==> src/rtl/y86_pkg.sv <==
// Shared Y86-64 encodings for the execute stage: icodes, ALU functions,
// condition codes, the RNONE register ID and condition-code bit positions.
package y86_pkg;

  localparam logic [3:0] I_HALT   = 4'h0;
  localparam logic [3:0] I_NOP    = 4'h1;
  localparam logic [3:0] I_RRMOVQ = 4'h2;
  localparam logic [3:0] I_IRMOVQ = 4'h3;
  localparam logic [3:0] I_RMMOVQ = 4'h4;
  localparam logic [3:0] I_MRMOVQ = 4'h5;
  localparam logic [3:0] I_OPQ    = 4'h6;
  localparam logic [3:0] I_JXX    = 4'h7;
  localparam logic [3:0] I_CALL   = 4'h8;
  localparam logic [3:0] I_RET    = 4'h9;
  localparam logic [3:0] I_PUSHQ  = 4'hA;
  localparam logic [3:0] I_POPQ   = 4'hB;

  typedef enum logic [1:0] {
    ALU_ADD = 2'd0,
    ALU_SUB = 2'd1,
    ALU_AND = 2'd2,
    ALU_XOR = 2'd3
  } alu_fun_e;

  localparam logic [3:0] C_UNC = 4'h0;
  localparam logic [3:0] C_LE  = 4'h1;
  localparam logic [3:0] C_L   = 4'h2;
  localparam logic [3:0] C_E   = 4'h3;
  localparam logic [3:0] C_NE  = 4'h4;
  localparam logic [3:0] C_GE  = 4'h5;
  localparam logic [3:0] C_G   = 4'h6;

  localparam logic [3:0] RNONE = 4'hF;

  localparam int unsigned CC_ZF = 2;
  localparam int unsigned CC_SF = 1;
  localparam int unsigned CC_OF = 0;

  // Branch/cmov condition from a {ZF,SF,OF} snapshot; unknown codes are false.
  function automatic logic cond_eval(input logic [2:0] cc, input logic [3:0] ifun);
    logic lt;
    lt = cc[CC_SF] ^ cc[CC_OF];
    case (ifun)
      C_UNC:   cond_eval = 1'b1;
      C_LE:    cond_eval = lt | cc[CC_ZF];
      C_L:     cond_eval = lt;
      C_E:     cond_eval = cc[CC_ZF];
      C_NE:    cond_eval = ~cc[CC_ZF];
      C_GE:    cond_eval = ~lt;
      C_G:     cond_eval = ~lt & ~cc[CC_ZF];
      default: cond_eval = 1'b0;
    endcase
  endfunction

endpackage

==> src/rtl/y86_alu.sv <==
// Combinational Y86 ALU: result = aluB <fun> aluA, plus zero/sign/overflow flags.
module y86_alu
  import y86_pkg::*;
#(
  parameter int unsigned WORD_W = 64
) (
  input  logic [WORD_W-1:0] aluA,
  input  logic [WORD_W-1:0] aluB,
  input  alu_fun_e          fun,
  output logic [WORD_W-1:0] result,
  output logic              zf,
  output logic              sf,
  output logic              of
);

  localparam int unsigned MSB = WORD_W - 1;

  always_comb begin
    result = '0;
    of     = 1'b0;
    case (fun)
      ALU_ADD: begin
        result = aluB + aluA;
        of     = (aluA[MSB] == aluB[MSB]) & (result[MSB] != aluB[MSB]);
      end
      ALU_SUB: begin
        result = aluB - aluA;
        of     = (aluA[MSB] != aluB[MSB]) & (result[MSB] != aluB[MSB]);
      end
      ALU_AND: result = aluB & aluA;
      ALU_XOR: result = aluB ^ aluA;
      default: result = '0;
    endcase
  end

  assign zf = (result == '0);
  assign sf = result[MSB];

endmodule

==> src/rtl/execute_stage_pipe.sv <==
// Pipelined Y86-64 execute stage: ALU, condition evaluation, CC register and
// a valid/ready E/M pipeline register with flush.
module execute_stage_pipe
  import y86_pkg::*;
#(
  parameter int unsigned WORD_W     = 64,
  parameter int unsigned REG_W      = 4,
  parameter int unsigned STACK_STEP = 8
) (
  input  logic              clk,
  input  logic              reset,
  input  logic              in_valid,
  output logic              in_ready,
  input  logic [3:0]        in_icode,
  input  logic [3:0]        in_ifun,
  input  logic [WORD_W-1:0] in_valA,
  input  logic [WORD_W-1:0] in_valB,
  input  logic [WORD_W-1:0] in_valC,
  input  logic [REG_W-1:0]  in_dstE,
  input  logic [REG_W-1:0]  in_dstM,
  input  logic              set_cc_en,
  input  logic              flush,
  output logic              out_valid,
  input  logic              out_ready,
  output logic [3:0]        out_icode,
  output logic [WORD_W-1:0] out_valE,
  output logic [WORD_W-1:0] out_valA,
  output logic [REG_W-1:0]  out_dstE,
  output logic [REG_W-1:0]  out_dstM,
  output logic              out_cnd,
  output logic              out_err,
  output logic [2:0]        cc
);

  localparam logic [REG_W-1:0]  L_RNONE = '1;
  localparam logic [WORD_W-1:0] L_STEP  = WORD_W'(STACK_STEP);
  localparam logic [3:0]        L_MAX_OPQ_FUN  = 4'd3;
  localparam logic [3:0]        L_MAX_COND_FUN = 4'd6;

  logic              r_out_valid;
  logic [3:0]        r_icode;
  logic [WORD_W-1:0] r_valE;
  logic [WORD_W-1:0] r_valA;
  logic [REG_W-1:0]  r_dstE;
  logic [REG_W-1:0]  r_dstM;
  logic              r_cnd;
  logic              r_err;
  logic [2:0]        r_cc;

  logic [WORD_W-1:0] w_alu_a;
  logic [WORD_W-1:0] w_alu_b;
  alu_fun_e          w_alu_fun;
  logic [WORD_W-1:0] w_alu_res;
  logic              w_zf;
  logic              w_sf;
  logic              w_of;
  logic              w_icode_bad;
  logic              w_opq_ok;
  logic              w_is_cond_op;
  logic              w_cond;
  logic              w_err;
  logic              w_cnd;
  logic [REG_W-1:0]  w_dstE;
  logic [WORD_W-1:0] w_valE;
  logic              w_accept;
  logic              w_hold;
  logic              w_cc_we;

  assign in_ready = ~r_out_valid | out_ready;
  assign w_accept = in_valid & in_ready & ~flush;
  assign w_hold   = r_out_valid & ~out_ready;

  // Operand and function selection per icode; zero operands yield valE=0.
  always_comb begin
    w_alu_a     = '0;
    w_alu_b     = '0;
    w_alu_fun   = ALU_ADD;
    w_icode_bad = 1'b0;
    w_opq_ok    = 1'b0;
    case (in_icode)
      I_HALT, I_NOP, I_JXX: ;
      I_RRMOVQ: w_alu_a = in_valA;
      I_IRMOVQ: w_alu_a = in_valC;
      I_RMMOVQ, I_MRMOVQ: begin
        w_alu_a = in_valC;
        w_alu_b = in_valB;
      end
      I_OPQ: begin
        if (in_ifun <= L_MAX_OPQ_FUN) begin
          w_alu_a   = in_valA;
          w_alu_b   = in_valB;
          w_alu_fun = alu_fun_e'(in_ifun[1:0]);
          w_opq_ok  = 1'b1;
        end
      end
      I_CALL, I_PUSHQ: begin
        w_alu_a   = L_STEP;
        w_alu_b   = in_valB;
        w_alu_fun = ALU_SUB;
      end
      I_RET, I_POPQ: begin
        w_alu_a = L_STEP;
        w_alu_b = in_valB;
      end
      default: w_icode_bad = 1'b1;
    endcase
  end

  y86_alu #(
    .WORD_W (WORD_W)
  ) u_alu (
    .aluA   (w_alu_a),
    .aluB   (w_alu_b),
    .fun    (w_alu_fun),
    .result (w_alu_res),
    .zf     (w_zf),
    .sf     (w_sf),
    .of     (w_of)
  );

  // Condition sees the CC held before this instruction's own update.
  assign w_is_cond_op = (in_icode == I_RRMOVQ) | (in_icode == I_JXX);
  assign w_cond       = cond_eval(r_cc, in_ifun);
  assign w_cnd        = w_is_cond_op ? w_cond : 1'b1;
  assign w_dstE       = ((in_icode == I_RRMOVQ) & ~w_cond) ? L_RNONE : in_dstE;
  assign w_valE       = w_icode_bad ? '0 : w_alu_res;
  assign w_err        = w_icode_bad
                      | ((in_icode == I_OPQ) & ~w_opq_ok)
                      | (w_is_cond_op & (in_ifun > L_MAX_COND_FUN));
  assign w_cc_we      = w_accept & (in_icode == I_OPQ) & w_opq_ok & set_cc_en;

  always_ff @(posedge clk) begin
    if (reset) begin
      r_cc <= 3'b100;
    end else if (w_cc_we) begin
      r_cc[CC_ZF] <= w_zf;
      r_cc[CC_SF] <= w_sf;
      r_cc[CC_OF] <= w_of;
    end
  end

  // E/M register: flush kills, stall holds, otherwise load or drain.
  always_ff @(posedge clk) begin
    if (reset) begin
      r_out_valid <= 1'b0;
      r_icode     <= '0;
      r_valE      <= '0;
      r_valA      <= '0;
      r_dstE      <= '0;
      r_dstM      <= '0;
      r_cnd       <= 1'b0;
      r_err       <= 1'b0;
    end else if (flush) begin
      r_out_valid <= 1'b0;
    end else if (w_accept) begin
      r_out_valid <= 1'b1;
      r_icode     <= in_icode;
      r_valE      <= w_valE;
      r_valA      <= in_valA;
      r_dstE      <= w_dstE;
      r_dstM      <= in_dstM;
      r_cnd       <= w_cnd;
      r_err       <= w_err;
    end else if (~w_hold) begin
      r_out_valid <= 1'b0;
    end
  end

  assign out_valid = r_out_valid;
  assign out_icode = r_icode;
  assign out_valE  = r_valE;
  assign out_valA  = r_valA;
  assign out_dstE  = r_dstE;
  assign out_dstM  = r_dstM;
  assign out_cnd   = r_cnd;
  assign out_err   = r_err;
  assign cc        = r_cc;

endmodule

==> config.mk <==
export PLATFORM = ihp-sg13g2
export DESIGN_NAME = execute_stage_pipe
export DESIGN_NICKNAME = d
export VERILOG_FILES = /design/src/rtl/y86_pkg.sv /design/src/rtl/y86_alu.sv /design/src/rtl/execute_stage_pipe.sv
export SDC_FILE = /design/constraint.sdc
export NUM_CORES = 1
export LEC_CHECK = 0
export BUFFER_PORTS_ARGS = -buffer_cell sg13g2_buf_2
export CORE_MARGIN = 25
export CORE_UTILIZATION = 55
export DETAILED_ROUTE_END_ITERATION = 7
export PLACE_DENSITY = 0.87
export SYNTH_ARGS = -nofsm -noshare
export SYNTH_HDL_FRONTEND = slang
export SYNTH_SLANG_ARGS = --single-unit
==> constraint.sdc <==
create_clock -name clk -period 5.3 [get_ports clk]
set_input_delay 0.53 -clock clk [delete_from_list [all_inputs] [get_ports clk]]
set_output_delay 0.53 -clock clk [all_outputs]
set_load 0.01 [all_outputs]
==> results of run 1 <==
## cell type report
cell class	instances	share of cell area, %
clock inverter	14	0.192
sequential	146	18.1
clock buffer	49	3.80
multi-input combinational	2539	60.9
tie	146	2.67
timing repair buffer	624	13.2
inverter	88	1.21
## sequential cells by signal (all words and copies together) (netlist names)
name       cells
out_cnd        1
out_icode      4
out_err        1
out_dstM       4
out_valE      64
out_valA      64
out_valid      1
cc             3
out_dstE       4
## Yosys cell counts, types with 11 or more instances
| library cell | n | area (um^2) |
|---|---|---|
| sg13g2_dfrbpq_1 | 146 | 7150 |
| sg13g2_or4_1 | 11 | 160 |
| sg13g2_nand2b_1 | 69 | 626 |
| sg13g2_o21ai_1 | 295 | 2680 |
| sg13g2_and2_1 | 88 | 798 |
| sg13g2_and4_1 | 22 | 319 |
| sg13g2_a221oi_1 | 116 | 1680 |
| sg13g2_nor2_1 | 305 | 2210 |
| sg13g2_nand2_2 | 13 | 142 |
| sg13g2_mux2_1 | 21 | 381 |
| sg13g2_or3_1 | 15 | 191 |
| sg13g2_nor4_1 | 19 | 207 |
| sg13g2_a21oi_1 | 312 | 2830 |
| sg13g2_nor2b_1 | 38 | 345 |
| sg13g2_or2_1 | 42 | 381 |
| sg13g2_buf_4 | 42 | 610 |
| sg13g2_nor3_1 | 98 | 889 |
| sg13g2_xnor2_1 | 87 | 1260 |
| sg13g2_buf_1 | 253 | 1840 |
| sg13g2_inv_1 | 87 | 474 |
| sg13g2_a22oi_1 | 117 | 1270 |
| sg13g2_nand4_1 | 59 | 642 |
| sg13g2_nand2_1 | 526 | 3820 |
| sg13g2_nand3_1 | 133 | 1210 |
| sg13g2_xor2_1 | 15 | 218 |
| sg13g2_buf_2 | 85 | 771 |
| sg13g2_buf_8 | 35 | 826 |
| sg13g2_and3_1 | 27 | 343 |
| sg13g2_nand3b_1 | 13 | 165 |
| sg13g2_a21o_1 | 64 | 813 |
## power breakdown
group	switching [mW]	internal, mW
Combinational	0.763	0.420
Clock	0.442	0.905
Sequential	0.0178	1.56
## layer usage
metal / part of all wire, % / up-vias / wire (um) / track usage [%]
Metal1: - / 11761 / - / -
Metal3: 43 / 1687 / 46000 / 22.3
Metal5: 0.31 / - / 332 / 0.0990
Metal2: 45 / 11288 / 48800 / 35.7
Metal4: 12 / 36 / 12500 / 1.63
## metrics by stage
stage	instance area [um^2]	instances
after floorplan	37000	3338
after global placement	38000	3543
after detailed placement	38000	3543
after CTS	39600	3606
after global routing	39600	3606
final	39600	3606
## kinds of logic (layout without fill, tap and decap cells)
kind of cell / count (synthesis) / after routing / share of synthesized area (%)
buffers and inverters: 507 / 775 / 13.1
AND/OR/NAND/NOR: 1501 / 1501 / 35.6
AO/OA/AOI/OAI: 915 / 915 / 26.2
other: 1 / 146 / 0.0202
flip-flops: 146 / 146 / 19.9
multiplexers: 21 / 21 / 1.06
XOR/XNOR: 102 / 102 / 4.12
## critical path, stage by stage
cell and delay [ns]:
sg13g2_buf_2 0.08, sg13g2_buf_1 0.15, sg13g2_nand2b_1 0.15, sg13g2_a21oi_2 0.16, sg13g2_buf_2 0.17, sg13g2_buf_2 0.15, sg13g2_buf_2 0.16, sg13g2_buf_1 0.14
sg13g2_buf_1 0.16, sg13g2_a221oi_1 0.16, sg13g2_a221oi_1 0.27, sg13g2_o21ai_1 0.13, sg13g2_a21oi_1 0.20, sg13g2_nand4_1 0.19, sg13g2_a21oi_2 0.20, sg13g2_or4_1 0.15
sg13g2_and3_1 0.18, sg13g2_o21ai_1 0.13, sg13g2_o21ai_1 0.17, sg13g2_a221oi_1 0.13, sg13g2_nor4_2 0.29, sg13g2_nand4_1 0.20, sg13g2_nor3_2 0.14, sg13g2_nand4_1 0.16
sg13g2_nor4_2 0.15, sg13g2_and4_1 0.17, sg13g2_nand4_1 0.12, sg13g2_o21ai_1 0.09
## worst min path at each step
stage	to	slack (ns)	depth (start not counted)
6_report	out_valid$_SDFFE_PP0P_	0.28	2
4_1_cts	out_valid$_SDFFE_PP0P_	0.25	2
2_1_floorplan	out_dstM[0]$_SDFFE_PP0P_	0.30	2
3_5_place_dp	out_valA[53]$_SDFFE_PP0P_	0.29	2
3_3_place_gp	out_valA[63]$_SDFFE_PP0P_	0.28	2
5_1_grt	out_valid$_SDFFE_PP0P_	0.23	2
==> flow_summary.html, run 1 <==
<table>
<tr><th>Metric</th><th>Value</th></tr>
<tr><th colspan="2">Routing</th></tr>
<tr><td>Wirelength, routed</td><td>108 mm</td></tr>
<tr><td>Average wire length per cell after detail routing</td><td>29.8 um</td></tr>
<tr><td>Number of DRC violations after detailed routing</td><td>0</td></tr>
<tr><td>Pre-Repair DR Iteration Count</td><td>6</td></tr>
<tr><td>Number of nets still failing antenna checks after routing</td><td>0</td></tr>
<tr><td>Number of violations reported at the end of detailed-routing iteration 0</td><td>2,400</td></tr>
<tr><td>Via density per instance</td><td>6.87</td></tr>
<tr><td>DR vias</td><td>24,772</td></tr>
<tr><th colspan="2">Critical path</th></tr>
<tr><td>Critical path fanouts, max</td><td>8</td></tr>
<tr><td>Reg-to-reg setup timing slack</td><td>3.32 ns</td></tr>
<tr><td>Worst setup path endpoint</td><td>cc[2]$_SDFFE_PP1P_</td></tr>
<tr><td>Critical Path AT</td><td>between 5 and 6 ns</td></tr>
<tr><td>Kind of start point of the critical path</td><td>primary input</td></tr>
<tr><td>Launching element of the worst setup path</td><td>in_icode[2]</td></tr>
<tr><td>Reg-to-Reg Start</td><td>out_valid$_SDFFE_PP0P_</td></tr>
<tr><td>Worst Reg2Reg Path Length in Cells</td><td>10</td></tr>
<tr><td>Classification of the worst setup path</td><td>in -&gt; reg</td></tr>
<tr><td>Critical path capture point type</td><td>register</td></tr>
<tr><td>Capture point of the worst reg-to-reg path</td><td>out_valA[25]$_SDFFE_PP0P_</td></tr>
<tr><td>CP Data Required Time</td><td>between 5 and 6 ns</td></tr>
<tr><th colspan="2">GRT</th></tr>
<tr><td>Tot GR Track Use</td><td>14.5%</td></tr>
<tr><td>Vias in the first global route</td><td>~23,000</td></tr>
<tr><td>Global-route wire length before repair</td><td>160 mm</td></tr>
<tr><td>Pin count of the biggest net entering global routing</td><td>17</td></tr>
<tr><td>Initial antenna violation count</td><td>0</td></tr>
<tr><td>Sum of overflow across all layers after global routing</td><td>0</td></tr>
<tr><th colspan="2">Synthesis</th></tr>
<tr><td>Average cell area after synthesis</td><td>11.3 um^2</td></tr>
<tr><td>Cell area after synthesis</td><td>36,000 um^2</td></tr>
<tr><td>Most instantiated flip-flop cell in the synthesis netlist</td><td>sg13g2_dfrbpq_1</td></tr>
<tr><td>Synth Register Bits</td><td>146</td></tr>
<tr><td>Post-synthesis cell type count</td><td>39</td></tr>
<tr><td>Synth warn</td><td>1</td></tr>
<tr><td>Part of the Yosys area used for sequential elements</td><td>19.9%</td></tr>
<tr><td>Cell count after synthesis</td><td>approximately 3,200</td></tr>
<tr><th colspan="2">Clocking</th></tr>
<tr><td>CTS hold repair buffers</td><td>0</td></tr>
<tr><td>CTS Buf Count</td><td>49</td></tr>
<tr><td>Cell at the root of the clock tree</td><td>sg13g2_buf_8</td></tr>
<tr><td>Sinks on Clock Net</td><td>between 100 and 150</td></tr>
<tr><td>Count of instances resized after the clock tree is built</td><td>0</td></tr>
<tr><td>Bufs on Longest Clock Path</td><td>3</td></tr>
<tr><td>TritonCTS clock tree</td><td>built</td></tr>
<tr><td>Clk pin slew, worst setup/hold paths</td><td>0.03 ns</td></tr>
<tr><td>Post-CTS setup-driven buffer insertion count</td><td>0</td></tr>
<tr><td>Max H-tree Level</td><td>5</td></tr>
<tr><td>Clock insertion delay at the later pin of the skew report</td><td>0.39 ns</td></tr>
<tr><th colspan="2">Cells and area</th></tr>
<tr><td># fillers</td><td>~3,700</td></tr>
<tr><td>Diodes inserted</td><td>0</td></tr>
<tr><td>Final core utilization</td><td>between 60 and 70%</td></tr>
<tr><td>Net count of the finished layout</td><td>3,808</td></tr>
<tr><td>Post-synthesis to final-layout area growth</td><td>10.1%</td></tr>
<tr><td>Most frequent cells in the layout</td><td>sg13g2_nand2_1, sg13g2_buf_2, sg13g2_a21oi_1</td></tr>
<tr><td>Most frequent standard cell in the layout excluding fill and tap cells</td><td>sg13g2_nand2_1</td></tr>
<tr><td>Fraction of layout cells with a size suffix above 1</td><td>13.0%</td></tr>
<tr><td>Multi-input gate area in the final layout</td><td>between 20,000 and 25,000 um^2</td></tr>
<tr><td>Register area</td><td>7150 um^2</td></tr>
<tr><th colspan="2">Timing</th></tr>
<tr><td>Relative slew slack</td><td>82.6%</td></tr>
<tr><td>Setup repair after global routing missed its margin</td><td>no</td></tr>
<tr><td>Max frequency</td><td>roughly 210 MHz</td></tr>
<tr><td>Pins over their fanout limit</td><td>1</td></tr>
<tr><td>Worst Hold Slack</td><td>approximately 0.28 ns</td></tr>
<tr><td>Final period util</td><td>91.4%</td></tr>
<tr><td>Setup Total Neg Slack</td><td>0 ns</td></tr>
<tr><td>Count of endpoints failing hold in the final timing report</td><td>0</td></tr>
<tr><td>Worst slew pin tran</td><td>about 0.44 ns</td></tr>
<tr><td>Post-Route Skew</td><td>0.0126 ns</td></tr>
<tr><td>Post-layout worst setup margin</td><td>0.456 ns</td></tr>
<tr><td>Final Critical Period</td><td>4.84 ns</td></tr>
<tr><td>Setup-failing EPs final</td><td>0</td></tr>
<tr><td>Slew Viols, Final</td><td>0</td></tr>
<tr><th colspan="2">Power</th></tr>
<tr><td>Sum of internal, switching and leakage power</td><td>a little over 4 mW</td></tr>
<tr><td>Total power density per cell area</td><td>104 nW/um^2</td></tr>
<tr><td>Static Leakage</td><td>1730 nW</td></tr>
<tr><td>Peak ir drop on the vdd network</td><td>7.73 mV</td></tr>
<tr><th colspan="2">Floorplan</th></tr>
<tr><td>Standard-cell rows</td><td>67</td></tr>
<tr><td>Die boundary width</td><td>between 300 and 400 um</td></tr>
<tr><td>Core Footprint</td><td>64,600 um^2</td></tr>
<tr><td>Tapcell count</td><td>0</td></tr>
<tr><td>Initial Utilization</td><td>~56%</td></tr>
<tr><td>Ports placed on the boundary</td><td>361</td></tr>
<tr><td>Vert. Die Dim</td><td>306 um</td></tr>
<tr><td>DIE AREA</td><td>93,500 um^2</td></tr>
<tr><th colspan="2">Placed design</th></tr>
<tr><td>Half-perimeter wire length after detailed placement</td><td>90.9 mm</td></tr>
<tr><td>Input/output buffers</td><td>360</td></tr>
<tr><td>RePlAce Congestion</td><td>0.594</td></tr>
<tr><td>Post-place setup slack</td><td>around 0.23 ns</td></tr>
<tr><th colspan="2">Worst hold path</th></tr>
<tr><td>Tightest Hold Check Type</td><td>in -&gt; reg</td></tr>
<tr><td>Min-Delay Startpoint</td><td>flush</td></tr>
<tr><th colspan="2">Flow run</th></tr>
<tr><td>Max-cap viol count</td><td>0</td></tr>
<tr><th colspan="2">Outcome</th></tr>
<tr><td>Status</td><td>finished with violations</td></tr>
<tr><td>Violated checks</td><td>fanout limit</td></tr>
</table>
No activity file was read; power rests on OpenSTA's default activity.
==> run 2, diff against run 1 <==
- ABC_AREA: unset -> 1
- ABC_CLOCK_PERIOD_IN_PS: unset -> 5300
- PLACE_DENSITY: 0.87 -> 0.89
==> flow_summary.html, run 2 <==
<table>
<tr><th>Metric</th><th>Value</th></tr>
<tr><th colspan="2">GRT</th></tr>
<tr><td>Initial antenna violation count</td><td>0 (unchanged)</td></tr>
<tr><td>Pin count of the biggest net entering global routing</td><td>17 (unchanged)</td></tr>
<tr><td>Tot GR Track Use</td><td>13.4% (-1.2 points)</td></tr>
<tr><td>Sum of overflow across all layers after global routing</td><td>0 (unchanged)</td></tr>
<tr><td>Vias in the first global route</td><td>17,727 (-23%)</td></tr>
<tr><td>Global-route wire length before repair</td><td>121 mm (-24%)</td></tr>
<tr><th colspan="2">Cells and area</th></tr>
<tr><td>Net count of the finished layout</td><td>3,232 (-15%)</td></tr>
<tr><td>Post-synthesis to final-layout area growth</td><td>17.3%</td></tr>
<tr><td>Most frequent cells in the layout</td><td>sg13g2_inv_1, sg13g2_a21oi_1, sg13g2_buf_2</td></tr>
<tr><td>Diodes inserted</td><td>0 (unchanged)</td></tr>
<tr><td>Multi-input gate area in the final layout</td><td>16,500 um^2 (-32%)</td></tr>
<tr><td>Final standard cell count with taps included and fillers excluded</td><td>3,030 (-16%)</td></tr>
<tr><td>Register area</td><td>7150 um^2 (unchanged)</td></tr>
<tr><td>Fraction of layout cells with a size suffix above 1</td><td>24.0% (+11 points)</td></tr>
<tr><td>Most frequent standard cell in the layout excluding fill and tap cells</td><td>sg13g2_inv_1</td></tr>
<tr><td># fillers</td><td>2,665 (-29%)</td></tr>
<tr><td>Final design area excluding fillers</td><td>32,900 um^2 (-17%)</td></tr>
<tr><th colspan="2">Synthesis</th></tr>
<tr><td>Part of the Yosys area used for sequential elements</td><td>25.5% (+5.6 points)</td></tr>
<tr><td>Cell area after synthesis</td><td>28,000 um^2 (-22%)</td></tr>
<tr><td>Leading cell type by number of instances after synthesis</td><td>sg13g2_a21oi_1</td></tr>
<tr><td>Average cell area after synthesis</td><td>11.5 um^2 (+1.8%)</td></tr>
<tr><td>Most instantiated flip-flop cell in the synthesis netlist</td><td>sg13g2_dfrbpq_1</td></tr>
<tr><td>Synth warn</td><td>1 (unchanged)</td></tr>
<tr><td>Most area-consuming cells after synthesis</td><td>sg13g2_dfrbpq_1, sg13g2_a21oi_1, sg13g2_o21ai_1</td></tr>
<tr><td>Share of Yosys cell area claimed by the top area cell type</td><td>25.5% (+5.6 points)</td></tr>
<tr><td>Most frequent cells after synthesis</td><td>sg13g2_a21oi_1, sg13g2_inv_1, sg13g2_o21ai_1, sg13g2_nor2_1, sg13g2_nand2_1</td></tr>
<tr><td>Post-synthesis cell type with the largest combined area</td><td>sg13g2_dfrbpq_1</td></tr>
<tr><td>Post-synthesis cell type count</td><td>36 (-7.7%)</td></tr>
<tr><td>Synth Register Bits</td><td>146 (unchanged)</td></tr>
<tr><td>Cell count after synthesis</td><td>2,445 (-23%)</td></tr>
<tr><th colspan="2">Power</th></tr>
<tr><td>Power spent charging and discharging nets</td><td>1.04 mW (-15%)</td></tr>
<tr><td>Clock share of power</td><td>35.4% (+2.6 points)</td></tr>
<tr><td>Part of the power in combinational logic</td><td>22.6% (-6.2 points)</td></tr>
<tr><td>Static Leakage</td><td>1280 nW (-26%)</td></tr>
<tr><td>Sum of internal, switching and leakage power</td><td>3.82 mW (-7.1%)</td></tr>
<tr><td>Peak ir drop on the vdd network</td><td>3.22 mV (-58%)</td></tr>
<tr><td>Sequential Power Share</td><td>42.0% (+3.6 points)</td></tr>
<tr><td>Power Internal</td><td>2.77 mW (-3.8%)</td></tr>
<tr><td>Total power density per cell area</td><td>116 nW/um^2 (+12%)</td></tr>
<tr><td>Switching Share</td><td>27.3% (-2.5 points)</td></tr>
<tr><th colspan="2">Worst hold path</th></tr>
<tr><td>Tightest Hold Check Type</td><td>reg -&gt; reg</td></tr>
<tr><td>WHS Path Cells</td><td>2 (unchanged)</td></tr>
<tr><th colspan="2">Clocking</th></tr>
<tr><td>Cell at the root of the clock tree</td><td>sg13g2_buf_8</td></tr>
<tr><td>TritonCTS clock tree</td><td>built</td></tr>
<tr><td>Bufs on Longest Clock Path</td><td>3 (unchanged)</td></tr>
<tr><td>Clock insertion delay at the later pin of the skew report</td><td>0.37 ns (-0.02 ns)</td></tr>
<tr><td>CTS Buf Count</td><td>49 (unchanged)</td></tr>
<tr><td>Sinks on Clock Net</td><td>146 (unchanged)</td></tr>
<tr><td>Clk pin slew, worst setup/hold paths</td><td>0.03 ns (about the same)</td></tr>
<tr><td>Count of instances resized after the clock tree is built</td><td>0 (unchanged)</td></tr>
<tr><td>Post-CTS setup-driven buffer insertion count</td><td>0 (unchanged)</td></tr>
<tr><td>Max H-tree Level</td><td>5 (unchanged)</td></tr>
<tr><td>CTS hold repair buffers</td><td>0 (unchanged)</td></tr>
<tr><th colspan="2">Floorplan</th></tr>
<tr><td>Ports placed on the boundary</td><td>361 (unchanged)</td></tr>
<tr><td>Initial Utilization</td><td>55.9% (+0.14 points)</td></tr>
<tr><td>Die boundary width</td><td>276 um (-9.8%)</td></tr>
<tr><td>Vert. Die Dim</td><td>276 um (-9.8%)</td></tr>
<tr><td>DIE AREA</td><td>76,100 um^2 (-19%)</td></tr>
<tr><td>Core Footprint</td><td>50,200 um^2 (-22%)</td></tr>
<tr><td>Tapcell count</td><td>0 (unchanged)</td></tr>
<tr><td>Standard-cell rows</td><td>59 (-12%)</td></tr>
<tr><th colspan="2">Timing</th></tr>
<tr><td>Slew Viols, Final</td><td>0 (unchanged)</td></tr>
<tr><td>Count of endpoints failing hold in the final timing report</td><td>0 (unchanged)</td></tr>
<tr><td>Post-Route Skew</td><td>0.00746 ns (-0.00510 ns)</td></tr>
<tr><td>Worst slew pin tran</td><td>0.387 ns (-0.0501 ns)</td></tr>
<tr><td>Final Critical Period</td><td>4.72 ns (-0.122 ns)</td></tr>
<tr><td>Final period util</td><td>89.1% (-2.3 points)</td></tr>
<tr><td>Setup Total Neg Slack</td><td>0 ns (unchanged)</td></tr>
<tr><td>Setup-failing EPs final</td><td>0 (unchanged)</td></tr>
<tr><td>Relative slew slack</td><td>84.6% (+2.0 points)</td></tr>
<tr><td>Max frequency</td><td>212 MHz (+2.6%)</td></tr>
<tr><td>Setup repair after global routing missed its margin</td><td>no</td></tr>
<tr><td>Pins over their fanout limit</td><td>1 (unchanged)</td></tr>
<tr><th colspan="2">Critical path</th></tr>
<tr><td>Worst path slowest cell</td><td>sg13g2_nor2b_1</td></tr>
<tr><td>Cell seen most often among critical-path stages</td><td>sg13g2_nand2_2</td></tr>
<tr><td>Kind of start point of the critical path</td><td>primary input</td></tr>
<tr><td>Worst Reg2Reg Path Length in Cells</td><td>28 (+18)</td></tr>
<tr><td>Critical path fanouts, max</td><td>8 (unchanged)</td></tr>
<tr><td>CP Data Required Time</td><td>5.56 ns (about the same)</td></tr>
<tr><td>Critical Path AT</td><td>4.98 ns (-0.12 ns)</td></tr>
<tr><td>Critical path capture point type</td><td>register</td></tr>
<tr><td>Max incr delay on CP</td><td>0.22 ns (-0.07 ns)</td></tr>
<tr><td>Classification of the worst setup path</td><td>in -&gt; reg</td></tr>
<tr><th colspan="2">Routing</th></tr>
<tr><td>Wirelength, routed</td><td>80.5 mm (-25%)</td></tr>
<tr><td>Number of violations reported at the end of detailed-routing iteration 0</td><td>1,639 (-32%)</td></tr>
<tr><td>Average wire length per cell after detail routing</td><td>26.6 um (-11%)</td></tr>
<tr><td>Number of nets still failing antenna checks after routing</td><td>0 (unchanged)</td></tr>
<tr><td>Number of DRC violations after detailed routing</td><td>0 (unchanged)</td></tr>
<tr><td>Via density per instance</td><td>6.28 (-8.5%)</td></tr>
<tr><td>Wire length on Metal3</td><td>34.2 mm (-26%)</td></tr>
<tr><td>Wire length on Metal4</td><td>7.42 mm (-40%)</td></tr>
<tr><td>Metal2 routed wirelength after detailed routing</td><td>38.6 mm (-21%)</td></tr>
<tr><td>DR vias</td><td>19,041 (-23%)</td></tr>
<tr><td>Pre-Repair DR Iteration Count</td><td>5 (-1)</td></tr>
<tr><th colspan="2">Placed design</th></tr>
<tr><td>Half-perimeter wire length after detailed placement</td><td>67.1 mm (-26%)</td></tr>
<tr><td>Input/output buffers</td><td>360 (unchanged)</td></tr>
<tr><td>Area of placed instances</td><td>31,300 um^2 (-18%)</td></tr>
<tr><td>RePlAce Congestion</td><td>0.596 (+0.27%)</td></tr>
<tr><td>Number of cells after detailed placement</td><td>2,967 (-16%)</td></tr>
<tr><th colspan="2">Outcome</th></tr>
<tr><td>Violated checks</td><td>fanout limit</td></tr>
<tr><td>Status</td><td>finished with violations</td></tr>
<tr><th colspan="2">Flow run</th></tr>
<tr><td>Max-cap viol count</td><td>0 (unchanged)</td></tr>
</table>
run 2: per-layer routing:
metal	vias to the layer above	track usage, %	part of all wire (%)
Metal5	-	0	0.30
Metal2	8587	33.3	48
Metal3	1226	20.5	43
Metal1	9190	-	-
Metal4	38	1.11	9.2
run 2: final timing paths:
path | start | slack, ns | end
max | in_icode[2] | 0.58 | cc[2]$_SDFFE_PP1P_
min | out_valA[28]$_SDFFE_PP0P_ | 0.28 | out_valA[28]$_SDFFE_PP0P_
max reg2reg | out_valid$_SDFFE_PP0P_ | 1.96 | cc[2]$_SDFFE_PP1P_
min reg2reg | out_valA[28]$_SDFFE_PP0P_ | 0.28 | out_valA[28]$_SDFFE_PP0P_
run 2: logic make-up (layout without fill, tap and decap cells):
group,count (synthesis),after routing,synth area share [%]
AND/OR/NAND/NOR,983,983,31.7
AO/OA/AOI/OAI,752,752,25.5
buffers and inverters,535,975,15.8
flip-flops,146,146,25.5
XOR/XNOR,28,28,1.45
other,1,146,0.0259
run 2: area by class of cell:
cell class              count  share of cell area (%)
inverters                 399                    6.90
tie cells                 146                    3.22
repair buffers            513                    13.3
flip-flops and latches    146                    21.7
clock buffers              49                    4.57
clock inverters            14                   0.232
multi-input cells        1763                    50.0
run 2: worst max-delay path: cells and delay by family:
family | cells | cell delay (ns)
AND/OR/NAND/NOR | 56 | 3.77
buffers and inverters | 4 | 0.47
AO/OA/AOI/OAI | 1 | 0.17
run 2: through the flow:
step	utilization (%)	setup WS [ns]	hold slack, ns
floorplan	-	1.10	0.290
global placement	62.4	0.533	0.273
detailed placement	62.4	0.361	0.278
CTS	65.5	0.703	0.284
global route	65.5	0.183	0.295
finish	65.5	0.578	0.284
run 2: power groups by stage:
stage	Clock, mW	Sequential (mW)	Combinational, mW
after detailed placement	0	1.62	0.834
after global routing	1.41	1.61	0.945
after CTS	1.36	1.60	0.841
after global placement	0	1.61	0.803
after floorplan	0	1.62	0.589
final	1.35	1.60	0.862
==> run 3, diff against run 2 <==
- CORE_MARGIN: 25 -> 20
==> flow_summary.html, run 3 (synthesis gave the netlist of run 2 again) <==
<table>
<tr><th>Metric</th><th>Value</th></tr>
<tr><th colspan="2">Clocking</th></tr>
<tr><td>Cell at the root of the clock tree</td><td>sg13g2_buf_8</td></tr>
<tr><td>Sinks on Clock Net</td><td>146 (unchanged)</td></tr>
<tr><td>Clk pin slew, worst setup/hold paths</td><td>0.03 ns (about the same)</td></tr>
<tr><td>Count of instances resized after the clock tree is built</td><td>0 (unchanged)</td></tr>
<tr><td>Clock insertion delay at the later pin of the skew report</td><td>0.38 ns (about the same)</td></tr>
<tr><td>CTS Buf Count</td><td>49 (unchanged)</td></tr>
<tr><td>TritonCTS clock tree</td><td>built</td></tr>
<tr><td>Max H-tree Level</td><td>5 (unchanged)</td></tr>
<tr><td>CTS hold repair buffers</td><td>0 (unchanged)</td></tr>
<tr><td>Bufs on Longest Clock Path</td><td>3 (unchanged)</td></tr>
<tr><td>Post-CTS setup-driven buffer insertion count</td><td>0 (unchanged)</td></tr>
<tr><th colspan="2">Placed design</th></tr>
<tr><td>Number of cells after detailed placement</td><td>2,973 (+0.20%)</td></tr>
<tr><td>Area of placed instances</td><td>31,400 um^2 (+0.16%)</td></tr>
<tr><td>Input/output buffers</td><td>360 (unchanged)</td></tr>
<tr><td>Half-perimeter wire length after detailed placement</td><td>64.6 mm (-3.7%)</td></tr>
<tr><td>RePlAce Congestion</td><td>0.577 (-3.2%)</td></tr>
<tr><th colspan="2">Flow run</th></tr>
<tr><td>Max-cap viol count</td><td>0 (unchanged)</td></tr>
<tr><th colspan="2">Timing</th></tr>
<tr><td>Count of endpoints failing hold in the final timing report</td><td>0 (unchanged)</td></tr>
<tr><td>Slew Viols, Final</td><td>0 (unchanged)</td></tr>
<tr><td>Final Critical Period</td><td>4.73 ns (+0.0126 ns)</td></tr>
<tr><td>Pins over their fanout limit</td><td>1 (unchanged)</td></tr>
<tr><td>Post-Route Skew</td><td>0.00821 ns (+0.000751 ns)</td></tr>
<tr><td>Worst slew pin tran</td><td>0.432 ns (+0.0453 ns)</td></tr>
<tr><td>Relative slew slack</td><td>82.8% (-1.8 points)</td></tr>
<tr><td>Final period util</td><td>89.3% (+0.24 points)</td></tr>
<tr><td>Max frequency</td><td>211 MHz (-0.27%)</td></tr>
<tr><td>Setup Total Neg Slack</td><td>0 ns (unchanged)</td></tr>
<tr><td>Setup-failing EPs final</td><td>0 (unchanged)</td></tr>
<tr><td>Setup repair after global routing missed its margin</td><td>no</td></tr>
<tr><th colspan="2">Routing</th></tr>
<tr><td>DR vias</td><td>18,966 (-0.39%)</td></tr>
<tr><td>Average wire length per cell after detail routing</td><td>25.6 um (-3.5%)</td></tr>
<tr><td>Number of violations reported at the end of detailed-routing iteration 0</td><td>1,405 (-14%)</td></tr>
<tr><td>Pre-Repair DR Iteration Count</td><td>5 (unchanged)</td></tr>
<tr><td>Wirelength, routed</td><td>77.8 mm (-3.3%)</td></tr>
<tr><td>Via density per instance</td><td>6.25 (-0.59%)</td></tr>
<tr><td>Number of DRC violations after detailed routing</td><td>0 (unchanged)</td></tr>
<tr><td>Number of nets still failing antenna checks after routing</td><td>0 (unchanged)</td></tr>
<tr><th colspan="2">GRT</th></tr>
<tr><td>Vias in the first global route</td><td>17,866 (+0.78%)</td></tr>
<tr><td>Tot GR Track Use</td><td>14.0% (+0.68 points)</td></tr>
<tr><td>Pin count of the biggest net entering global routing</td><td>17 (unchanged)</td></tr>
<tr><td>Global-route wire length before repair</td><td>118 mm (-2.4%)</td></tr>
<tr><td>Sum of overflow across all layers after global routing</td><td>0 (unchanged)</td></tr>
<tr><td>Initial antenna violation count</td><td>0 (unchanged)</td></tr>
<tr><th colspan="2">Cells and area</th></tr>
<tr><td>Most frequent cells in the layout</td><td>sg13g2_inv_1, sg13g2_a21oi_1, sg13g2_buf_2</td></tr>
<tr><td>Post-synthesis to final-layout area growth</td><td>17.5%</td></tr>
<tr><td>Diodes inserted</td><td>0 (unchanged)</td></tr>
<tr><td>Fraction of layout cells with a size suffix above 1</td><td>24.1% (+0.051 points)</td></tr>
<tr><td>Final standard cell count with taps included and fillers excluded</td><td>3,036 (+0.20%)</td></tr>
<tr><td># fillers</td><td>2,642 (-0.86%)</td></tr>
<tr><td>Most frequent standard cell in the layout excluding fill and tap cells</td><td>sg13g2_inv_1</td></tr>
<tr><td>Net count of the finished layout</td><td>3,238 (+0.19%)</td></tr>
<tr><td>Final design area excluding fillers</td><td>32,900 um^2 (+0.15%)</td></tr>
<tr><th colspan="2">Critical path</th></tr>
<tr><td>Worst path slowest cell</td><td>sg13g2_xnor2_1</td></tr>
<tr><td>Max incr delay on CP</td><td>0.22 ns (about the same)</td></tr>
<tr><td>Critical path capture point type</td><td>register</td></tr>
<tr><td>Critical path fanouts, max</td><td>5 (-3)</td></tr>
<tr><td>CP Data Required Time</td><td>5.55 ns (about the same)</td></tr>
<tr><td>Cell seen most often among critical-path stages</td><td>sg13g2_nand2_2</td></tr>
<tr><td>Critical Path AT</td><td>4.98 ns (about the same)</td></tr>
<tr><td>Classification of the worst setup path</td><td>in -&gt; reg</td></tr>
<tr><td>Kind of start point of the critical path</td><td>primary input</td></tr>
<tr><th colspan="2">Worst hold path</th></tr>
<tr><td>Tightest Hold Check Type</td><td>reg -&gt; reg</td></tr>
<tr><th colspan="2">Outcome</th></tr>
<tr><td>Status</td><td>finished with violations</td></tr>
<tr><td>Violated checks</td><td>fanout limit</td></tr>
<tr><th colspan="2">Floorplan</th></tr>
<tr><td>Vert. Die Dim</td><td>266 um (-3.6%)</td></tr>
<tr><td>Standard-cell rows</td><td>59 (unchanged)</td></tr>
<tr><td>Initial Utilization</td><td>55.7% (-0.12 points)</td></tr>
<tr><td>DIE AREA</td><td>70,700 um^2 (-7.1%)</td></tr>
<tr><td>Ports placed on the boundary</td><td>361 (unchanged)</td></tr>
<tr><td>Core Footprint</td><td>50,300 um^2 (+0.21%)</td></tr>
<tr><td>Die boundary width</td><td>266 um (-3.6%)</td></tr>
<tr><td>Tapcell count</td><td>0 (unchanged)</td></tr>
<tr><th colspan="2">Power</th></tr>
<tr><td>Sum of internal, switching and leakage power</td><td>3.81 mW (-0.25%)</td></tr>
<tr><td>Peak ir drop on the vdd network</td><td>2.73 mV (-15%)</td></tr>
<tr><td>Static Leakage</td><td>1290 nW (+0.69%)</td></tr>
<tr><td>Total power density per cell area</td><td>116 nW/um^2 (-0.40%)</td></tr>
</table>
## run 3: cell types whose count changed in the layout (fill, tap and decap cells not counted)
cell | before | now
sg13g2_buf_1 | 152 | 155
sg13g2_buf_2 | 361 | 364
## run 3: metrics by stage
stage               util, %  hold WS (ns)  setup slack (ns)
floorplan                 -         0.290              1.10
global placement       62.3         0.274             0.537
detailed placement     62.3         0.278             0.327
CTS                    65.5         0.286             0.669
global route           65.5         0.296             0.173
finish                 65.5         0.283             0.565
## run 3: critical path, delay by kind of cell
kind,cells,cell delay [ns]
buffers and inverters,3,0.32
xor gates and xnor gates,1,0.22
and+or+nand+nor,54,3.93
## run 3: report_power, final
group	switching [mW]	internal, mW
clock	0.437	0.903
combinational	0.569	0.294
sequential	0.0241	1.58
## run 3: per-layer routing
metal / GRT usage [%] / vias up / wire length, um
Metal5: 0 / - / 64
Metal3: 21.2 / 1199 / 32600
Metal1: - / 9197 / -
Metal2: 35.1 / 8557 / 37200
Metal4: 1.41 / 13 / 7950
## run 3: area by class of cell
cell class	instances	area (um^2)	share of cell area, %
Clock buffer	49	1500	4.56
Clock inverter	14	76.2	0.231
Inverter	399	2270	6.89
Multi-Input combinational cell	1763	16500	50.0
Sequential cell	146	7150	21.7
Tie cell	146	1060	3.22
Timing Repair Buffer	519	4430	13.4
## run 3: path summary, 6_finish.rpt
| kind | cells after the start | slack [ns] | to | start |
|---|---|---|---|---|
| max reg2reg | 28 | 2.08 | cc[2]$_SDFFE_PP1P_ | out_valid$_SDFFE_PP0P_ |
| min | 2 | 0.28 | out_valA[4]$_SDFFE_PP0P_ | out_valA[4]$_SDFFE_PP0P_ |
| min reg2reg | 2 | 0.28 | out_valA[4]$_SDFFE_PP0P_ | out_valA[4]$_SDFFE_PP0P_ |
| max | 58 | 0.57 | cc[2]$_SDFFE_PP1P_ | in_icode[2] |
